[src/rtl/serial_subtractor_ctrl_if.sv]
// Handshake and operand/result bundle for the bit-serial subtractor controller.
interface serial_subtractor_ctrl_if #(
  parameter int unsigned WIDTH = 8
);
  logic             start;
  logic [WIDTH-1:0] a_in;
  logic [WIDTH-1:0] b_in;
  logic             ready;
  logic             busy;
  logic             valid;
  logic             ack;
  logic [WIDTH-1:0] diff;
  logic             bout;

  modport master (
    output start, a_in, b_in, ack,
    input  ready, busy, valid, diff, bout
  );

  modport slave (
    input  start, a_in, b_in, ack,
    output ready, busy, valid, diff, bout
  );
endinterface

[src/rtl/serial_subtractor_ctrl.sv]
// Bit-serial unsigned subtractor: one full-subtractor step per cycle, LSB first,
// result held with valid until acknowledged.
module serial_subtractor_ctrl #(
  parameter int unsigned WIDTH = 8
) (
  input logic                     clk,
  input logic                     rst,
  serial_subtractor_ctrl_if.slave bus
);

  localparam int unsigned CW = $clog2(WIDTH + 1);

  typedef enum logic [1:0] {
    IDLE = 2'd0,
    RUN  = 2'd1,
    DONE = 2'd2
  } state_t;

  state_t           state, state_nxt;
  logic [WIDTH-1:0] a_sh, b_sh, r_sh;
  logic             br;
  logic [CW-1:0]    cnt;
  logic             ready_q, busy_q, valid_q, bout_q;
  logic [WIDTH-1:0] diff_q;
  logic             ready_nxt, busy_nxt, valid_nxt;

  logic             d_c, br_c, last_c;
  logic [WIDTH-1:0] r_nxt_c;

  // Two cascaded half-subtractors plus borrow OR on the current LSBs
  always_comb begin
    d_c     = a_sh[0] ^ b_sh[0] ^ br;
    br_c    = (~a_sh[0] & b_sh[0]) | (~(a_sh[0] ^ b_sh[0]) & br);
    r_nxt_c = (r_sh >> 1) | (WIDTH'(d_c) << (WIDTH - 1));
    last_c  = (cnt == CW'(WIDTH - 1));
  end

  always_ff @(posedge clk) begin
    if (rst) state <= IDLE;
    else     state <= state_nxt;
  end

  always_comb begin
    state_nxt = state;
    case (state)
      IDLE:    if (bus.start) state_nxt = RUN;
      RUN:     if (last_c)    state_nxt = DONE;
      DONE:    if (bus.ack)   state_nxt = IDLE;
      default:                state_nxt = IDLE;
    endcase
  end

  // Status flags are decoded from the next state so they register in step with it
  always_comb begin
    ready_nxt = 1'b0;
    busy_nxt  = 1'b0;
    valid_nxt = 1'b0;
    case (state_nxt)
      IDLE:    ready_nxt = 1'b1;
      RUN:     busy_nxt  = 1'b1;
      DONE:    valid_nxt = 1'b1;
      default: ready_nxt = 1'b1;
    endcase
  end

  always_ff @(posedge clk) begin
    if (rst) begin
      ready_q <= 1'b1;
      busy_q  <= 1'b0;
      valid_q <= 1'b0;
    end else begin
      ready_q <= ready_nxt;
      busy_q  <= busy_nxt;
      valid_q <= valid_nxt;
    end
  end

  // Operand/result shift registers; diff/bout only change on the final step
  always_ff @(posedge clk) begin
    if (rst) begin
      a_sh   <= '0;
      b_sh   <= '0;
      r_sh   <= '0;
      br     <= 1'b0;
      cnt    <= '0;
      diff_q <= '0;
      bout_q <= 1'b0;
    end else begin
      case (state)
        IDLE: begin
          if (bus.start) begin
            a_sh <= bus.a_in;
            b_sh <= bus.b_in;
            br   <= 1'b0;
            cnt  <= '0;
          end
        end
        RUN: begin
          a_sh <= a_sh >> 1;
          b_sh <= b_sh >> 1;
          r_sh <= r_nxt_c;
          br   <= br_c;
          cnt  <= cnt + CW'(1);
          if (last_c) begin
            diff_q <= r_nxt_c;
            bout_q <= br_c;
          end
        end
        default: ;
      endcase
    end
  end

  assign bus.ready = ready_q;
  assign bus.busy  = busy_q;
  assign bus.valid = valid_q;
  assign bus.diff  = diff_q;
  assign bus.bout  = bout_q;

endmodule

[src/flat_wrapper.sv]
// flat-port wrapper written by rule: the top's interface ports become plain ports
module serial_subtractor_ctrl_flat 
#(
  parameter int unsigned WIDTH = 8
)
  (clk, rst, bus_start, bus_a_in, bus_b_in, bus_ack, bus_ready, bus_busy, bus_valid, bus_diff, bus_bout);
  serial_subtractor_ctrl_if #(.WIDTH(WIDTH)) bus_i ();
  input logic clk;
  input logic rst;
  input wire logic [$bits(bus_i.start)-1:0] bus_start;
  input wire logic [$bits(bus_i.a_in)-1:0] bus_a_in;
  input wire logic [$bits(bus_i.b_in)-1:0] bus_b_in;
  input wire logic [$bits(bus_i.ack)-1:0] bus_ack;
  output wire logic [$bits(bus_i.ready)-1:0] bus_ready;
  output wire logic [$bits(bus_i.busy)-1:0] bus_busy;
  output wire logic [$bits(bus_i.valid)-1:0] bus_valid;
  output wire logic [$bits(bus_i.diff)-1:0] bus_diff;
  output wire logic [$bits(bus_i.bout)-1:0] bus_bout;
  assign bus_i.start = bus_start;
  assign bus_i.a_in = bus_a_in;
  assign bus_i.b_in = bus_b_in;
  assign bus_i.ack = bus_ack;
  assign bus_ready = bus_i.ready;
  assign bus_busy = bus_i.busy;
  assign bus_valid = bus_i.valid;
  assign bus_diff = bus_i.diff;
  assign bus_bout = bus_i.bout;
  serial_subtractor_ctrl #(.WIDTH(WIDTH)) u_core (.clk(clk), .rst(rst), .bus(bus_i));
endmodule
[config.mk]
export PLATFORM = asap7
export DESIGN_NAME = serial_subtractor_ctrl_flat
export DESIGN_NICKNAME = d
export VERILOG_FILES = /design/src/rtl/serial_subtractor_ctrl_if.sv /design/src/rtl/serial_subtractor_ctrl.sv /design/src/flat_wrapper.sv
export SDC_FILE = /design/constraint.sdc
export NUM_CORES = 1
export LEC_CHECK = 0
export ABC_AREA = 1
export BUFFER_PORTS_ARGS = -buffer_cell BUFx2_ASAP7_75t_R
export CAP_MARGIN = 10
export CORE_MARGIN = 1
export CORE_UTILIZATION = 57
export CORNER = BC
export DETAILED_ROUTE_END_ITERATION = 7
export PLACE_DENSITY = 0.88
export SKIP_LAST_GASP = 1
export SYNTH_ARGS = -nofsm -noshare
export SYNTH_HDL_FRONTEND = slang
export SYNTH_SLANG_ARGS = --single-unit
[constraint.sdc]
# times in ps, capacitances in fF
create_clock -name clk -period 190 [get_ports clk]
set_input_delay 19 -clock clk [delete_from_list [all_inputs] [get_ports clk]]
set_output_delay 19 -clock clk [all_outputs]
set_load 1 [all_outputs]
==> flow_summary.toml <==
[synth]
postSynthAreaPerCell_um2 = 0.133
register_area_share_after_synthesis_pct = 38.0
async_reset_ff_share_pct = 0
synth.net_count = 252
synth_cell_type_count = 24
synthMostInstantiatedCell = "DFFHQNx1"
yosys-top-cells-count = "DFFHQNx1 (40), NOR2x1 (32), NAND2x1 (24), INVx1 (23), OA21x2 (17)"
synthDominantAreaCellType = "DFFHQNx1"
post_synth_inst_count = 231
synth_flop_cell = "DFFHQNx1"
number_of_synthesized_register_bits = 40
netlist_area_um2 = 30.7
ys_top_cells_by_area = "DFFHQNx1 (38%), NOR2x1 (9.1%), NAND2x1 (6.8%)"
synthesis.yosys.warnings = 1
synth_largest_type_area_fraction_pct = 38.0

[sta]
setup_viol = 0
timing.final.hold_violations = 0
final.setup_skew_ps = 3.31
finalSetupTns_ps = 0
fmax_mhz = 6010
max_slew.worst_pin.slew_ps = 67.4
post-route-period-util_pct = 87.6
period_minus_slack_ps = 166
worst_hold_slack_ps = 1.58
slew_viol_final = 0
rsz_0062_raised_after_global_routing = "false"
worst_slew_margin_rel_pct = 78.9

[worst_setup_path]
crit_cells = 4
worstPathMaxFanout = 19
worst_setup_path_start_kind = "flip-flop"
reg2reg_setup_slack_ps = 24
setup.worst_path.class = "reg -> reg"
timing.critical_path.slowest_stage_cell = "DFFHQNx1"
worst_setup_startpoint = "u_core.state[1]$_SDFF_PP0_"
worstReg2RegEnd = "u_core.bus.diff[1]$_SDFFE_PP0P_"
cp-endpoint = "u_core.bus.diff[1]$_SDFFE_PP0P_"
path_cells = "INVx5 > NOR2x2 > NAND2x1 > AOI21x1"
critPathTopFamily = "simple AND/OR/NAND/NOR gates"
kind_of_end_point_of_the_critical_path = "flip-flop"
worstPathArrival_ps = 205
regToRegStartpoint = "u_core.state[1]$_SDFF_PP0_"
cp.required_ps = 229
worst_reg2reg_path_depth = 4
slowest_delay_ps = 51
crit_buf_inv = 1

[clock_tree]
clk_pin_slew_ps = 28
holdBufCountCts = 0
ctsResizeCount = 0
cts-root-buf = "BUFx2"
cts_setup_buffers = 0
worstSkewPairLatency_ps = 41
cts-htree-levels = 2
cts_tree = "built"
max-clock-path-buffers = 2
clkSinkCount = 40
cts_inserted_buffers = 5

[floorplan]
die-width_um = 9.34
floorplan.initialDensity_pct = 59.9
io_pins = 32
num_rows = 26
coreArea_um2 = 51.2
design.die.area_um2 = 87.2
die_y_um = 9.34

[grt]
grt_most_used_layer = "M2"
globalRoutem4Util_pct = 3.19
grt_usage_pct = 7.22
first_global_vias = 1810
sum_of_overflow_across_all_layers_after_global_routing = 0
gr-usage-m2_pct = 16.8
grt_use_m3_pct = 12.6
wire_length_of_the_first_global_routing_pass_um = 809
grt_max_degree = 22

[placement]
place.port_buffers = 31
post-dp-hpwl_um = 349
place.gp.congestion = 0.509

[layout]
final_layout_size_suffix_gt1_share_pct = 28.2
antennaDiodeCount = 0
area_delta_synth_final_pct = 12.8
final_net_count = 286
n_fill_cell = 255

[pwr]
ir_drop_mv = 5.30
p_leak_nw = 19.9
cellPowerDensity_mw_per_mm2 = 21200

[routing]
initialDrtViolationCount = 47
vias = 1946
ant_nets = 0
drtPass1Iterations = 2
average_wire_length_per_cell_after_detail_routing_um = 1.51
routed_wire_length_um = 481
drt-vias-per-instance = 6.12
detail_route.drc_violations = 0

[run]
cap_violations = 0

[status]
outcome = "finished clean"

[worst_hold_path]
hold_crit_class = "in -> reg"
==> tightest hold or removal path, delay by kind of cell <==
| kind | cells | cell delay (ps) |
|---|---|---|
| AOI/OAI and AO/OA | 1 | 11 |
| buffers and inverters | 1 | 10 |
| and+or+nand+nor | 2 | 15 |
==> state kept, by name, summed over array words and instances (netlist names) <==
name              flops
u_core.bus.diff       8
u_core.cnt            4
u_core.b_sh           8
u_core.br             1
u_core.bus.bout       1
u_core.state          2
u_core.r_sh           7
u_core.bus.ready      1
u_core.a_sh           8
==> area by class of cell <==
cell class	instances	area [µm²]	area share, %
Multi-Input combinational cell	153	16.1	46.4
Sequential cell	40	11.7	33.7
Timing Repair Buffer	40	3.05	8.80
Tap cell	52	1.52	4.38
Inverter	25	1.21	3.50
Clock buffer	7	1.04	2.99
Clock inverter	1	0.0729	0.211
==> cell usage in the layout (no fill, tap or decap) <==
master	instances
AND2x2	1
AND2x4	1
AND3x1	8
AO21x1	16
AOI21x1	16
AOI22x1	1
BUFx12	1
BUFx2	36
BUFx24	1
BUFx3	9
DFFHQNx1	40
FAx1	1
INVx1	23
INVx3	1
INVx5	2
NAND2x1	24
NAND2x2	2
NAND3x1	2
NOR2x1	32
NOR2x2	2
NOR3x1	13
OA21x2	17
OAI21x1	13
OR2x2	2
OR4x1	2
==> worst min-delay path by stage <==
stage                     slack [ps]                             from  cells after the start                         endpoint
after floorplan                   24                              rst                      2      u_core.a_sh[0]$_SDFFE_PP0P_
after CTS                        0.9                      bus_b_in[4]                      4      u_core.b_sh[4]$_SDFFE_PP0P_
final                              2                      bus_b_in[4]                      4      u_core.b_sh[4]$_SDFFE_PP0P_
after detailed placement          36  u_core.bus.diff[7]$_SDFFE_PP0P_                      1  u_core.bus.diff[7]$_SDFFE_PP0P_
after global placement            36  u_core.bus.diff[5]$_SDFFE_PP0P_                      1  u_core.bus.diff[5]$_SDFFE_PP0P_
after global routing             0.2                      bus_b_in[4]                      4      u_core.b_sh[4]$_SDFFE_PP0P_
==> report_power, final <==
part	internal (W)	switching [W]
Clock	0.000144	0.000113
Sequential	0.000337	0.0000129
Combinational	0.0000554	0.0000710
Total	0.000536	0.000197
==> logic make-up (layout without fill, tap and decap cells) <==
family | count (synthesis) | count (layout) | share of synthesized area [%]
AND/OR/NAND/NOR | 89 | 89 | 30.0
adder cells (fa/ha/maj) | 1 | 1 | 0.665
flip-flops | 40 | 40 | 38.0
AO/OA/AOI/OAI | 63 | 63 | 21.7
buffers and inverters | 38 | 73 | 9.60
==> metal layers <==
metal | routed length (µm) | share of wire, % | vias up
M1 | - | - | 811
M2 | 198 | 41 | 1027
M3 | 220 | 46 | 84
M4 | 38 | 7.9 | 24
M5 | 23 | 4.8 | 0
M6 | 0 | 0 | 0
M7 | 0 | 0 | -
==> stage by stage <==
stage | setup WS, ps | std cells | utilization, % | cell area (µm²) | total power (W)
after floorplan | 26.3 | 231 | - | 30.7 | 0.000479
after global placement | 24.1 | 310 | 65.5 | 33.5 | 0.000486
after detailed placement | 20.5 | 310 | 65.5 | 33.5 | 0.000488
after CTS | 25.8 | 318 | 67.6 | 34.6 | 0.000736
after global routing | 15.1 | 318 | 67.6 | 34.6 | 0.000751
final | 23.6 | 318 | 67.6 | 34.6 | 0.000733
(Power assumes the default switching activity.)
